<file path="src/rtl/cgralib_sipo_window_if.sv">
// Handshake bundle for cgralib_sipo_window: pixel stream in, window stream out.
// master = producer/consumer side (testbench or surrounding fabric),
// slave  = the window register itself.
interface cgralib_sipo_window_if #(
    parameter int unsigned DATA_WIDTH = 16,
    parameter int unsigned DEPTH      = 3
);
    // pixel input side
    logic                          valid_in;
    logic                          ready_in;
    logic [DATA_WIDTH-1:0]         in_data;

    // window output side
    logic                          valid_out;
    logic                          ready_out;
    logic [DEPTH*DATA_WIDTH-1:0]   out_data;
    logic                          last_out;

    modport master (
        output valid_in,
        output in_data,
        output ready_out,
        input  ready_in,
        input  valid_out,
        input  out_data,
        input  last_out
    );

    modport slave (
        input  valid_in,
        input  in_data,
        input  ready_out,
        output ready_in,
        output valid_out,
        output out_data,
        output last_out
    );
endinterface

</file>
<file path="src/rtl/cgralib_sipo_window.sv">
// cgralib_sipo_window: parametrised serial-in parallel-out window register.
// Accepts one pixel per handshake and presents the newest DEPTH pixels of the
// current row as parallel taps (tap 0 = newest), emitting every STRIDE-th full
// window of a row with ready/valid backpressure. History clears at row end.
// Optional build macro: CGRALIB_SIPO_PAD_EN (zero-padded "same" windows: taps
// clear at row start and the first pixel of a row already forms a window).
module cgralib_sipo_window #(
    parameter int unsigned DATA_WIDTH = 16,
    parameter int unsigned DEPTH      = 3,
    parameter int unsigned ROW_LEN    = 64,
    parameter int unsigned STRIDE     = 1
) (
    input  logic                 clk,
    input  logic                 rst_n,
    cgralib_sipo_window_if.slave bus
);

    localparam int unsigned COL_W   = (ROW_LEN > 1) ? $clog2(ROW_LEN) : 1;
    localparam int unsigned FILL_W  = $clog2(DEPTH + 1);
    localparam int unsigned PHASE_W = $clog2(STRIDE) + 1;

    localparam logic [COL_W-1:0]   COL_LAST   = COL_W'(ROW_LEN - 1);
    localparam logic [COL_W-1:0]   COL_ONE    = COL_W'(1);
    localparam logic [FILL_W-1:0]  FILL_FULL  = FILL_W'(DEPTH);
    localparam logic [FILL_W-1:0]  FILL_ONE   = FILL_W'(1);
    localparam logic [PHASE_W-1:0] PHASE_LAST = PHASE_W'(STRIDE - 1);
    localparam logic [PHASE_W-1:0] PHASE_ONE  = PHASE_W'(1);
`ifdef CGRALIB_SIPO_PAD_EN
    // Padded rows start one pixel short of full: the implicit zeros count.
    localparam logic [FILL_W-1:0]  FILL_INIT  = FILL_W'(DEPTH - 1);
`else
    localparam logic [FILL_W-1:0]  FILL_INIT  = '0;
`endif

    // Reject parameter sets that cannot produce a sensible window stream.
    generate
        if (DEPTH < 1) begin : g_bad_depth
            $error("cgralib_sipo_window: DEPTH must be >= 1");
        end
        if (STRIDE < 1) begin : g_bad_stride
            $error("cgralib_sipo_window: STRIDE must be >= 1");
        end
`ifndef CGRALIB_SIPO_PAD_EN
        if (ROW_LEN < DEPTH) begin : g_bad_row_len
            $error("cgralib_sipo_window: ROW_LEN must be >= DEPTH");
        end
`endif
    endgenerate

    logic [DATA_WIDTH-1:0]       taps    [DEPTH];
    logic [DATA_WIDTH-1:0]       shifted [DEPTH];
    logic [COL_W-1:0]            col;
    logic [FILL_W-1:0]           fill;
    logic [FILL_W-1:0]           fill_n;
    logic [PHASE_W-1:0]          phase;
    logic                        ready;
    logic                        push;
    logic                        full_n;
    logic                        row_end;
    logic                        emit;
    logic                        valid_q;
    logic                        last_q;
    logic [DEPTH*DATA_WIDTH-1:0] out_pack;

    // Handshake qualifiers and the emit decision for the current cycle.
    always_comb begin
        ready   = !valid_q || bus.ready_out;
        push    = bus.valid_in && ready;
        fill_n  = (fill == FILL_FULL) ? FILL_FULL : fill + FILL_ONE;
        full_n  = (fill_n == FILL_FULL);
        row_end = (col == COL_LAST);
        emit    = push && full_n && (phase == '0);
    end

    // Tap contents after a push: newest pixel enters at tap 0.
    always_comb begin
        shifted[0] = bus.in_data;
        for (int unsigned k = 1; k < DEPTH; k++) begin
            shifted[k] = taps[k-1];
        end
    end

    // Column, fill and stride-phase bookkeeping; all three restart at row end.
    always_ff @(posedge clk or negedge rst_n) begin
        if (!rst_n) begin
            col   <= '0;
            fill  <= FILL_INIT;
            phase <= '0;
        end else if (push) begin
            if (row_end) begin
                col   <= '0;
                fill  <= FILL_INIT;
                phase <= '0;
            end else begin
                col  <= col + COL_ONE;
                fill <= fill_n;
                if (full_n) begin
                    phase <= (phase == PHASE_LAST) ? '0 : phase + PHASE_ONE;
                end
            end
        end
    end

    // Tap shift register, advancing on every accepted pixel.
    always_ff @(posedge clk or negedge rst_n) begin
        if (!rst_n) begin
            for (int unsigned k = 0; k < DEPTH; k++) begin
                taps[k] <= '0;
            end
        end else if (push) begin
`ifdef CGRALIB_SIPO_PAD_EN
            for (int unsigned k = 0; k < DEPTH; k++) begin
                taps[k] <= row_end ? '0 : shifted[k];
            end
`else
            for (int unsigned k = 0; k < DEPTH; k++) begin
                taps[k] <= shifted[k];
            end
`endif
        end
    end

`ifdef CGRALIB_SIPO_PAD_EN
    logic [DATA_WIDTH-1:0] win_q [DEPTH];

    // Padded taps are wiped at row end, so the emitted window is captured
    // separately to keep the row's final window visible while it is pending.
    always_ff @(posedge clk or negedge rst_n) begin
        if (!rst_n) begin
            for (int unsigned k = 0; k < DEPTH; k++) begin
                win_q[k] <= '0;
            end
        end else if (emit) begin
            for (int unsigned k = 0; k < DEPTH; k++) begin
                win_q[k] <= shifted[k];
            end
        end
    end

    // Flatten the captured window onto the output bus.
    always_comb begin
        out_pack = '0;
        for (int unsigned k = 0; k < DEPTH; k++) begin
            out_pack[k*DATA_WIDTH +: DATA_WIDTH] = win_q[k];
        end
    end
`else
    // Flatten the live taps onto the output bus; they are frozen while stalled.
    always_comb begin
        out_pack = '0;
        for (int unsigned k = 0; k < DEPTH; k++) begin
            out_pack[k*DATA_WIDTH +: DATA_WIDTH] = taps[k];
        end
    end
`endif

    // Output valid/last: set by an emitting push, cleared once consumed.
    always_ff @(posedge clk or negedge rst_n) begin
        if (!rst_n) begin
            valid_q <= 1'b0;
            last_q  <= 1'b0;
        end else if (emit) begin
            valid_q <= 1'b1;
            last_q  <= row_end;
        end else if (bus.ready_out) begin
            valid_q <= 1'b0;
            last_q  <= 1'b0;
        end
    end

    assign bus.ready_in  = ready;
    assign bus.valid_out = valid_q;
    assign bus.last_out  = last_q;
    assign bus.out_data  = out_pack;

endmodule
</file>
<file path="src/flat_wrapper.sv">
// flat-port wrapper written by rule: the top's interface ports become plain ports
module cgralib_sipo_window_flat 
#(
    parameter int unsigned DATA_WIDTH = 16,
    parameter int unsigned DEPTH      = 3,
    parameter int unsigned ROW_LEN    = 64,
    parameter int unsigned STRIDE     = 1
)
  (clk, rst_n, bus_valid_in, bus_in_data, bus_ready_out, bus_ready_in, bus_valid_out, bus_out_data, bus_last_out);
  cgralib_sipo_window_if #(.DATA_WIDTH(DATA_WIDTH), .DEPTH(DEPTH)) bus_i ();
  input  logic clk;
  input  logic rst_n;
  input wire logic [$bits(bus_i.valid_in)-1:0] bus_valid_in;
  input wire logic [$bits(bus_i.in_data)-1:0] bus_in_data;
  input wire logic [$bits(bus_i.ready_out)-1:0] bus_ready_out;
  output wire logic [$bits(bus_i.ready_in)-1:0] bus_ready_in;
  output wire logic [$bits(bus_i.valid_out)-1:0] bus_valid_out;
  output wire logic [$bits(bus_i.out_data)-1:0] bus_out_data;
  output wire logic [$bits(bus_i.last_out)-1:0] bus_last_out;
  assign bus_i.valid_in = bus_valid_in;
  assign bus_i.in_data = bus_in_data;
  assign bus_i.ready_out = bus_ready_out;
  assign bus_ready_in = bus_i.ready_in;
  assign bus_valid_out = bus_i.valid_out;
  assign bus_out_data = bus_i.out_data;
  assign bus_last_out = bus_i.last_out;
  cgralib_sipo_window #(.DATA_WIDTH(DATA_WIDTH), .DEPTH(DEPTH), .ROW_LEN(ROW_LEN), .STRIDE(STRIDE)) u_core (.clk(clk), .rst_n(rst_n), .bus(bus_i));
endmodule
</file>
<file path="config.mk">
export PLATFORM = ihp-sg13g2
export DESIGN_NAME = cgralib_sipo_window_flat
export DESIGN_NICKNAME = d
export VERILOG_FILES = /design/src/rtl/cgralib_sipo_window_if.sv /design/src/rtl/cgralib_sipo_window.sv /design/src/flat_wrapper.sv
export SDC_FILE = /design/constraint.sdc
export NUM_CORES = 1
export LEC_CHECK = 0
export ABC_AREA = 1
export BUFFER_PORTS_ARGS = -buffer_cell sg13g2_buf_4
export CORE_MARGIN = 20
export CORE_UTILIZATION = 56
export CTS_CLUSTER_DIAMETER = 80
export DETAILED_ROUTE_END_ITERATION = 16
export HOLD_SLACK_MARGIN = 0.06
export PLACE_DENSITY = 0.86
export SLEW_MARGIN = 20
export SYNTH_ARGS = -nofsm -noshare
export SYNTH_HDL_FRONTEND = slang
export SYNTH_SLANG_ARGS = --single-unit
</file>
<file path="constraint.sdc">
create_clock -name clk -period 1.9 [get_ports clk]
set_clock_uncertainty 0.05 [all_clocks]
set_input_delay 0.38 -clock clk [delete_from_list [all_inputs] [get_ports clk]]
set_output_delay 0.38 -clock clk [all_outputs]
set_load 0.05 [all_outputs]
</file>
==> results of run 1 <==
## cells in the final DEF (no fill, tap or decap), types with 2 or more instances in the layout
| cell type | Yosys | routed |
|---|---|---|
| buf_4 | 0 | 71 |
| dfrbpq_1 | 58 | 58 |
| mux2_1 | 34 | 34 |
| nand2_1 | 27 | 27 |
| buf_1 | 0 | 18 |
| buf_8 | 3 | 16 |
| inv_1 | 8 | 14 |
| o21ai_1 | 12 | 12 |
| xnor2_1 | 4 | 4 |
| mux2_2 | 4 | 4 |
| buf_2 | 0 | 4 |
| nor2_1 | 3 | 3 |
| nand3_1 | 3 | 3 |
| nand2_2 | 2 | 2 |
| nand2b_1 | 2 | 2 |
## report_power, final
part           internal (W)  switching (W)
registers           0.00207       0.000156
clock network      0.000642       0.000350
logic              0.000452       0.000646
## cells by family after synthesis
logic type / share of synthesized area, %
flip-flops: 65.3
AND/OR/NAND/NOR: 6.96
multiplexers: 16.0
buffers and inverters: 7.04
AO/OA/AOI/OAI: 3.04
XOR/XNOR: 1.67
## sequential cells by signal, summed over array words and instances, names as in the netlist
register	flops
u_core.col	6
u_core.bus.valid_out	1
u_core.fill	2
u_core.bus.last_out	1
u_core.bus.out_data	48
## worst max-delay path: stages, from the launching register on
cell      delay (ns)
dfrbpq_1        0.22
nand2_2         0.09
buf_4           0.12
## through the flow
stage | hold slack (ns) | setup WS (ns) | instance area, sq um | utilization, %
2_1_floorplan | 0.220 | 0.733 | 4350 | -
3_3_place_gp | 0.231 | 0.582 | 5280 | 72.3
3_5_place_dp | 0.241 | 0.560 | 5280 | 72.3
4_1_cts | 0.157 | 0.709 | 5710 | 78.1
5_1_grt | 0.141 | 0.678 | 5710 | 78.1
6_report | 0.164 | 0.723 | 5710 | 78.1
## how the worst min path moves through the flow
stage                    from                     end  slack, ns  cells after the start
6_report       bus_in_data[0]  u_core.bus.out_data[0]       0.16                      3
5_1_grt        bus_in_data[4]  u_core.bus.out_data[4]       0.14                      3
4_1_cts        bus_in_data[0]  u_core.bus.out_data[0]       0.16                      3
3_5_place_dp    u_core.col[4]           u_core.col[4]       0.24                      1
3_3_place_gp   u_core.fill[1]          u_core.fill[1]       0.23                      2
2_1_floorplan  u_core.fill[1]          u_core.fill[1]       0.22                      2
## cell type report
type / instances / area, sq um
flip-flops and latches: 58 / 2840
repair buffers: 92 / 1180
clock inverters: 6 / 32.7
inverters: 9 / 54.4
multi-input cells: 96 / 1200
clock buffers: 17 / 392
fillers: 268 / 1600
## routing by layer
metal	GRT usage (%)	up-vias
Metal1	-	828
Metal2	16.7	673
Metal3	11.1	12
Metal4	0.204	0
Metal5	0	-
==> metrics.md, run 1 <==
| Metric | Value |
|---|---|
| Status | finished, violations left |
| Failing checks | fanout limit |
| Area growth syn-to-layout | 31.1% |
| Slew HR | around nine tenths |
| Yosys warns | 1 |
| Worst path arrival time | around 0.75 ns |
| Die height | 128 microns |
| CP startpoint kind | flip-flop |
| Syn_nets | 190 |
| Placed insts | 255 |
| Fmax | between 0.8 and 0.9 GHz |
| N_diodes | 0 |
| Sequential cell area fraction in the yosys report | 65.3% |
| Final #Nets | 294 |
| Clk pin slew, worst setup/hold paths | around 0.030 ns |
| CTS tree | done |
| Max-fanout violation count | 1 |
| FF-to-FF Start | u_core.bus.valid_out |
| CP Class | flip-flop to output pin |
| Worst hold-check path type | input port to flip-flop |
| Post-Layout Cell Count | 278 |
| Row cnt | 22 |
| Tapcells | 0 |
| FF+latch count, synth | 58 |
| Initial Utilization | between 50 and 60% |
| Final GP Congestion | 0.537 |
| R2R Path End | u_core.bus.out_data[44] |
| Metal4 WL post-DR | 94 microns |
| Global-route wire length before repair | 11600 microns |
| Core area | around 7300 sq um |
| Top cell type's share of synthesized area | 65.3% |
| Routed wire per std cell | 27.3 microns |
| Syn_area_per_cell | 25.6 sq um |
| VDD IR-drop max | 0.00805 V |
| Number of library cell types mapped by synthesis | 19 |
| Max Buffers Root-to-Sink | 2 |
| WP data required | 1.47 ns |
| Setup TNS | 0 ns |
| Gr usage total | 6.83% |
| Cell taking the most area after synthesis | dfrbpq_1 |
| Post-route clock period utilization | 62.0% |
| Port bufs | 70 |
| Worst-skew pair later-pin latency | 0.33 ns |
| Post-Route WL | 7590 microns |
| Detailed-route via count | 1513 |
| Worst reg-to-reg path cell count | 5 |
| Top Ports | 71 |
| R2r setup slk | between 0.7 and 0.8 ns |
| Top area cells in the synthesized netlist | dfrbpq_1 (65%), mux2_1 (14%), nand2_1 (4.5%), buf_16 (4.2%), o21ai_1 (2.5%) |
| Most frequent cell after synthesis | dfrbpq_1 |
| Cell area after synthesis | 4350 sq um |
| Number of global-route vias before repair | between 1500 and 2000 |
| Critical Path End Type | output pin |
| Ys flop type | dfrbpq_1 |
| Unrepaired setup endpoints after global routing | false |
| DRC | 0 |
| Top Metal Used | Metal4 |
| Worst Setup SP | u_core.bus.valid_out |
| Largest net degree at the start of global routing | 17 |
| # Post-CTS Setup Buffers | 0 |
| Routed wl Metal3 | between 3000 and 4000 microns |
| CP Capture Point | bus_ready_in |
| # H-tree levels | 4 |
| Total grt overflow | 0 |
| Setup violators final | 0 |
| First-pass iteration count of the detailed router | 4 |
| Initial antenna violation count | 0 |
| Die area | 16400 sq um |
| TritonCTS Buffers | 17 |
| Post-route ant nets | 0 |
| LEAKAGE | 155 nW |
| Drt initial violations | 47 |
| Post-Syn Instances | between 150 and 200 |
| Slew Limit Fails | 0 |
| CTS Hold Bufs | 0 |
| Worst-margin pin slew | 0.228 ns |
| Pwr Total | 0.00432 W |
| Die X | roughly 130 microns |
| CTS root buf | buf_4 |
| Max-cap viol count | 0 |
| DP Wirelength | between 6000 and 7000 microns |
| Post-synth top cells | dfrbpq_1 (58), mux2_1 (34), nand2_1 (27), o21ai_1 (12), inv_1 (8) |
| Fin. Hold Viols | 0 |
| Final Critical Period | 1.18 ns |
| Share of cells above drive strength 1 | 35.6% |
| Maximum fanout along the worst path | 3 |
| CTS sink cnt | 58 |
| Vias/cell | 5.44 |
| Post-CTS Resized | 0 |
| Metal2 WL | 3970 microns |
| PwrDens | 756 nW/um^2 |
Power figures use the tool's default switching activity.
==> run 2, diff against run 1 <==
--- a/config.mk
+++ b/config.mk
@@ -8,11 +8,11 @@
 export ABC_AREA = 1
 export BUFFER_PORTS_ARGS = -buffer_cell sg13g2_buf_4
 export CORE_MARGIN = 20
-export CORE_UTILIZATION = 56
+export CORE_UTILIZATION = 47
 export CTS_CLUSTER_DIAMETER = 80
 export DETAILED_ROUTE_END_ITERATION = 16
 export HOLD_SLACK_MARGIN = 0.06
-export PLACE_DENSITY = 0.86
+export PLACE_DENSITY = 0.77
 export SLEW_MARGIN = 20
 export SYNTH_ARGS = -nofsm -noshare
 export SYNTH_HDL_FRONTEND = slang
==> constraint.sdc (replaced) <==
create_clock -name clk -period 1 [get_ports clk]
set_clock_uncertainty 0.05 [all_clocks]
set_input_delay 0.2 -clock clk [delete_from_list [all_inputs] [get_ports clk]]
set_output_delay 0.2 -clock clk [all_outputs]
set_load 0.05 [all_outputs]
==> run 2 against run 1 <==
  * The flow still finishes with violations (fanout limit)
  * Final cell count is 10% higher
  * Worst hold slack lost 0.072 ns
  * Sequential share of layout area decreased by 4.1 points
  * Wire length is 4.7% higher
  * Die area rose by 13%
  * Power increased by 96%
  * Non-clock buffer count rose by 19
  * Combinational power up 98%
  * Core utilization fell by 6.7 points
  * Critical path depth unchanged
  * Global-route usage fell by 0.56 points
  * Highest routed layer unchanged
==> metrics.md, run 2 (synthesis results as in run 1) <==
| Metric | Value |
|---|---|
| Initial antenna violation count | 0 (unchanged) |
| Status | finished, violations left |
| Most frequent cells in the layout | buf_4 (74), dfrbpq_1 (57), mux2_1 (34) |
| Max-cap viol count | 0 (unchanged) |
| TritonCTS Buffers | 17 (unchanged) |
| Top Ports | 71 (unchanged) |
| Post-Route WL | 7950 microns (+4.7%) |
| Grt Metal2 use | 15.5% (-1.2 points) |
| Drt initial violations | 48 (+2.1%) |
| # H-tree levels | 4 (unchanged) |
| Port bufs | 70 (unchanged) |
| Metal4 usage | 0% (-0.20 points) |
| Post-route ant nets | 0 (unchanged) |
| LEAKAGE | 221 nW (+43%) |
| CP startpoint kind | flip-flop |
| Placed insts | 256 (+0.39%) |
| CTS sink cnt | 58 (unchanged) |
| R2R Path End | u_core.bus.out_data[39] |
| Failing checks | fanout limit |
| CTS tree | done |
| First-pass iteration count of the detailed router | 4 (unchanged) |
| Initial Utilization | 50.0% (-9.6 points) |
| Critical Path End Type | output pin |
| Max-fanout violation count | 1 (unchanged) |
| Global-route wire length before repair | 12100 microns (+3.5%) |
| Fin. Hold Viols | 0 (unchanged) |
| FF-to-FF Start | u_core.bus.valid_out |
| Post-Layout Cell Count | 306 (+10%) |
| Final #Nets | 313 (+6.5%) |
| Max reg flops | 48 (unchanged) |
| Unrepaired setup endpoints after global routing | true |
| Worst hold-check path type | input port to flip-flop |
| CP Capture Point | bus_ready_in |
| Setup violators final | 0 (unchanged) |
| Total grt overflow | 0 (unchanged) |
| Vias/cell | 5.21 (-4.3%) |
| CP Class | flip-flop to output pin |
| Number of global-route vias before repair | 1732 (+2.6%) |
| Worst reg-to-reg path cell count | 5 (unchanged) |
| WP data required | 0.75 ns (-0.72 ns) |
| Worst-margin pin slew | 0.225 ns (-0.00291 ns) |
| Final Critical Period | 0.968 ns |
| Worst-skew pair later-pin latency | 0.33 ns (about the same) |
| N_diodes | 0 (unchanged) |
| Max Buffers Root-to-Sink | 2 (unchanged) |
| Worst path arrival time | 0.72 ns (-0.03 ns) |
| Die X | 136 microns (+6.3%) |
| Pwr Total | 0.00844 W (+96%) |
| DP Worst Slack | -0.00124 ns (-0.561 ns) |
| Routed wire per std cell | 26.0 microns (-4.9%) |
| Largest net degree at the start of global routing | 17 (unchanged) |
| Post-route clock period utilization | 96.8% |
| Final GP Congestion | 0.550 (+2.3%) |
| R2r setup slk | 0.07 ns (-0.72 ns) |
| Clk pin slew, worst setup/hold paths | 0.03 ns (about the same) |
| Filler cells | 358 (+34%) |
| PwrDens | 1360 nW/um^2 (+79%) |
| Die height | 136 microns (+6.3%) |
| Area growth syn-to-layout | 42.9% |
| Gr usage total | 6.27% (-0.56 points) |
| Detailed-route via count | 1593 (+5.3%) |
| Core area | 8710 sq um (+19%) |
| VDD IR-drop max | 0.0122 V (+52%) |
| Fmax | 1.03 GHz |
| DP Wirelength | 6070 microns (+1.0%) |
| DRC | 0 (unchanged) |
| Tapcells | 0 (unchanged) |
| CTS root buf | buf_4 |
| Slew Limit Fails | 0 (unchanged) |
| Gr busiest metal | Metal2 |
| Metal3 Use GR | 10.2% (-0.89 points) |
| Worst Slack Setup Final | 0.0318 ns (-0.691 ns) |
| Most common cell after layout, fill and taps aside | buf_4 |
| Worst Setup SP | u_core.bus.valid_out |
| Share of cells above drive strength 1 | 35.6% (about the same) |
| Slew HR | 91.0% (+0.12 points) |
| Row cnt | 24 (+9.1%) |
| Maximum fanout along the worst path | 3 (unchanged) |
| Die area | 18600 sq um (+13%) |
run 2: changes by cell type in the layout (fill, tap and decap cells not counted):
cell           before  now
buf_2               4    3
buf_4              71   74
buf_8              16   23
dfrbpq_1           58   57
dfrbpq_2            0    1
dlygate4sd3_1       0   19
run 2: cell type report:
type | instances | area, sq um | area share [%]
Inverter | 9 | 54.4 | 0.875
Sequential cell | 58 | 2840 | 45.7
Clock buffer | 26 | 457 | 7.35
Multi-Input combinational cell | 96 | 1200 | 19.4
Timing Repair Buffer | 111 | 1630 | 26.2
Clock inverter | 6 | 32.7 | 0.525
run 2: how the worst min path moves through the flow:
stage | start | slack [ns] | cells after the start | endpoint
2_1_floorplan | u_core.fill[1] | 0.22 | 2 | u_core.fill[1]
3_3_place_gp | u_core.col[5] | 0.23 | 2 | u_core.col[5]
3_5_place_dp | u_core.col[4] | 0.24 | 1 | u_core.col[4]
4_1_cts | bus_valid_in | 0.09 | 5 | u_core.fill[0]
5_1_grt | bus_valid_in | 0.12 | 5 | u_core.fill[0]
6_report | bus_valid_in | 0.09 | 5 | u_core.fill[0]
run 2: worst max-delay path: stages, from the launching register on:
cell and delay (ns):
dfrbpq_2 0.20, nand2_2 0.08, buf_8 0.11
run 2: timing repair:
action	in CTS	in global routing
gates cloned	0	0
setup endpoints to repair	1	1
pin swaps	0	0
hold buffers	19	0
resized for setup	1	0
setup buffers	0	0
endpoints found under the hold margin	19	0
run 2: metrics by stage:
| step | TNS (ns) | utilization, % | hold WS [ns] | instance area (sq um) |
|---|---|---|---|---|
| detailed placement | -0.00124 | 62.2 | 0.238 | 5420 |
| global route | -0.0136 | 71.4 | 0.115 | 6220 |
| CTS | 0 | 71.4 | 0.0859 | 6220 |
| floorplan | -1.74 | - | 0.220 | 4350 |
| finish | 0 | 71.4 | 0.0918 | 6220 |
| global placement | 0 | 62.2 | 0.234 | 5420 |
run 2: metal layers:
metal   wire (microns)  vias up
Metal1               -      876
Metal2            4220      715
Metal3            3730        2
Metal4               2        0
Metal5               0        -
run 2: power breakdown:
part / internal, W / total, W / switching (W)
registers: 0.00394 / 0.00423 / 0.000294
clock network: 0.00132 / 0.00203 / 0.000704
logic: 0.000938 / 0.00218 / 0.00125
==> run 3, diff against run 2 <==
--- a/config.mk
+++ b/config.mk
@@ -8,11 +8,11 @@
 export ABC_AREA = 1
 export BUFFER_PORTS_ARGS = -buffer_cell sg13g2_buf_4
 export CORE_MARGIN = 20
-export CORE_UTILIZATION = 47
+export CORE_UTILIZATION = 56
 export CTS_CLUSTER_DIAMETER = 80
 export DETAILED_ROUTE_END_ITERATION = 16
 export HOLD_SLACK_MARGIN = 0.06
-export PLACE_DENSITY = 0.77
+export PLACE_DENSITY = 0.86
 export SLEW_MARGIN = 20
 export SYNTH_ARGS = -nofsm -noshare
 export SYNTH_HDL_FRONTEND = slang
==> constraint.sdc (replaced) <==
create_clock -name clk -period 1.2 [get_ports clk]
set_clock_uncertainty 0.05 [all_clocks]
set_input_delay 0.24 -clock clk [delete_from_list [all_inputs] [get_ports clk]]
set_output_delay 0.24 -clock clk [all_outputs]
set_load 0.05 [all_outputs]
==> run 3 against run 2 <==
  * The flow still finishes with violations (fanout limit)
  * Clock-buffer cell count shrank 9
  * Register-to-register slack gained 0.17 ns
  * Worst hold slack lost 0.0098 ns
  * Final cell count down 4.9%
  * Sequential cell count did not move
  * Power decreased by 18%
  * Final area down 3.9%
  * Die area fell by 11%
==> metrics.md, run 3 (synthesis results as in run 1) <==
| Metric | Value |
|---|---|
| Crit-path cells | nand2_2, buf_4 |
| LEAKAGE | 148 nW (-33%) |
| Setup TNS | 0 ns (unchanged) |
| Min-delay src | bus_ready_out |
| Routed wire per std cell | 28.2 microns (+8.6%) |
| Fmax | 0.967 GHz |
| Tapcells | 0 (unchanged) |
| Max Buffers Root-to-Sink | 2 (unchanged) |
| N_diodes | 0 (unchanged) |
| Die X | 128 microns (-5.9%) |
| Worst-skew pair later-pin latency | 0.33 ns (about the same) |
| CTS sink cnt | 58 (unchanged) |
| PwrDens | 1160 nW/um^2 (-15%) |
| Drt initial violations | 72 (+50%) |
| Clock power share | 22.9% (-1.1 points) |
| VDD IR-drop max | 0.0140 V (+14%) |
| Most common cell after layout, fill and taps aside | buf_4 |
| Int Pwr | 0.00505 W (-19%) |
| Global-route wire length before repair | 12300 microns (+1.8%) |
| Post-Route WL | 8210 microns (+3.2%) |
| Die height | 128 microns (-5.9%) |
| Setup violators final | 0 (unchanged) |
| Combinational share of power | 26.0% (about the same) |
| Max-fanout violation count | 1 (unchanged) |
| Worst hold-check path type | input port to flip-flop |
| Max reg flops | 48 (unchanged) |
| Slowest CP cell | dfrbpq_1 |
| Vias/cell | 5.38 (+3.4%) |
| Largest net degree at the start of global routing | 17 (unchanged) |
| Worst Slack Setup Final | 0.166 ns (+0.134 ns) |
| Share of cells above drive strength 1 | 36.4% (+0.81 points) |
| Max-cap viol count | 0 (unchanged) |
| Metal4 WL post-DR | 73 microns (+3600%) |
| Worst hold slack | 0.0820 ns (-0.00983 ns) |
| Unrepaired setup endpoints after global routing | false |
| CTS root buf | buf_4 |
| CP startpoint kind | flip-flop |
| Failing checks | fanout limit |
| Critical path's largest stage delay | 0.21 ns (about the same) |
| Area growth syn-to-layout | 37.3% |
| Post-route clock period utilization | a little under nine tenths |
| Pwr Total | 0.00691 W (-18%) |
| DP Worst Slack | 0.153 ns (+0.154 ns) |
| Initial Utilization | 59.6% (+9.6 points) |
| FF-to-FF Start | u_core.bus.valid_out |
| Post-CTS Resized | 0 (-1) |
| CP Class | flip-flop to output pin |
| TritonCTS Buffers | 17 (unchanged) |
| Fin. Hold Viols | 0 (unchanged) |
| Clk pin slew, worst setup/hold paths | 0.03 ns (about the same) |
| Initial antenna violation count | 0 (unchanged) |
| Slew Limit Fails | 0 (unchanged) |
| Maximum fanout along the worst path | 3 (unchanged) |
| Port bufs | 70 (unchanged) |
| Metal2 WL | 4620 microns (+9.6%) |
| Final #Nets | 307 (-1.9%) |
| Sw frac | 26.9% (+0.36 points) |
| Critical Path End Type | output pin |
| Routed wl Metal3 | 3510 microns (-5.9%) |
| Most frequent cells in the layout | buf_4 (71), dfrbpq_1 (58), mux2_1 (34) |
| NetSw | 0.00186 W (-17%) |
| Detailed-route via count | 1567 (-1.6%) |
| Top Ports | 71 (unchanged) |
| # H-tree levels | 4 (unchanged) |
| Number of global-route vias before repair | 1697 (-2.0%) |
| Row cnt | 22 (-8.3%) |
| Core area | 7300 sq um (-16%) |
| Slew HR | 91.4% (+0.42 points) |
| WP data required | 0.91 ns (+0.16 ns) |
| Worst path arrival time | 0.74 ns (+0.02 ns) |
| Post-route ant nets | 0 (unchanged) |
| CP delay by family, top | flip-flops |
| CTS tree | done |
| DRC | 0 (unchanged) |
| Sequential Power Share | 51.2% (+1.1 points) |
| Top Metal Used | Metal4 |
| First-pass iteration count of the detailed router | 4 (unchanged) |
| Final GP Congestion | 0.550 (about the same) |
| Worst Setup SP | u_core.bus.valid_out |
| DP Wirelength | 6210 microns (+2.2%) |
| Die area | 16400 sq um (-11%) |
| Status | finished, violations left |
| Final Critical Period | 1.03 ns |
| Total grt overflow | 0 (unchanged) |
| Buf/Inv on CP | 1 (unchanged) |
| Gr usage total | 7.25% (+0.98 points) |
| Worst-margin pin slew | 0.215 ns (-0.0107 ns) |
## run 3: cell count changes in the layout (fill, tap and decap cells not counted), sizes merged
cell	change
buf	-9
dlygate4sd3	-6
## run 3: power groups by stage
| stage | clock network [W] | logic, W | registers [W] |
|---|---|---|---|
| 2_1_floorplan | 0 | 0.000436 | 0.00418 |
| 3_3_place_gp | 0 | 0.00174 | 0.00354 |
| 3_5_place_dp | 0 | 0.00178 | 0.00355 |
| 4_1_cts | 0.00160 | 0.00181 | 0.00354 |
| 5_1_grt | 0.00167 | 0.00189 | 0.00358 |
| 6_report | 0.00158 | 0.00180 | 0.00353 |
## run 3: path summary, 6_finish.rpt
kind                                           end  slack (ns)  cells past startpoint
max                                   bus_ready_in        0.17                      2
min in group asynchronous  u_core.bus.out_data[14]        0.21                      2
min                           u_core.bus.valid_out        0.08                      4
max reg2reg                u_core.bus.out_data[29]        0.24                      5
min reg2reg                          u_core.col[1]        0.24                      1
max in group asynchronous  u_core.bus.out_data[47]        0.68                      3
## run 3: through the flow
step	cells	util, %	instance area, sq um
after floorplan	170	-	4350
after global placement	255	73.1	5340
after detailed placement	255	73.1	5340
after CTS	289	81.4	5940
after global routing	291	81.8	5980
final	291	81.8	5980
## run 3: area by class of cell
| type | count | area [sq um] |
|---|---|---|
| clock inverters | 6 | 32.7 |
| inverters | 9 | 54.4 |
| fillers | 239 | 1330 |
| flip-flops and latches | 58 | 2840 |
| clock buffers | 17 | 392 |
| multi-input cells | 96 | 1200 |
| repair buffers | 105 | 1450 |
## run 3: tightest hold or removal path, stage by stage
cell and delay [ns]:
buf_4 0.07, inv_4 0.03, nand2_2 0.04, nand2_1 0.05
## run 3: layer usage
| layer | up-vias | track usage [%] |
|---|---|---|
| Metal3 | 24 | 10.8 |
| Metal2 | 692 | 19.3 |
| Metal5 | - | 0 |
| Metal4 | 0 | 0 |
| Metal1 | 851 | - |
## run 3: repair_timing
action,in CTS,in global routing
setup buffers,0,0
hold buffers,11,2
endpoints found under the hold margin,11,2
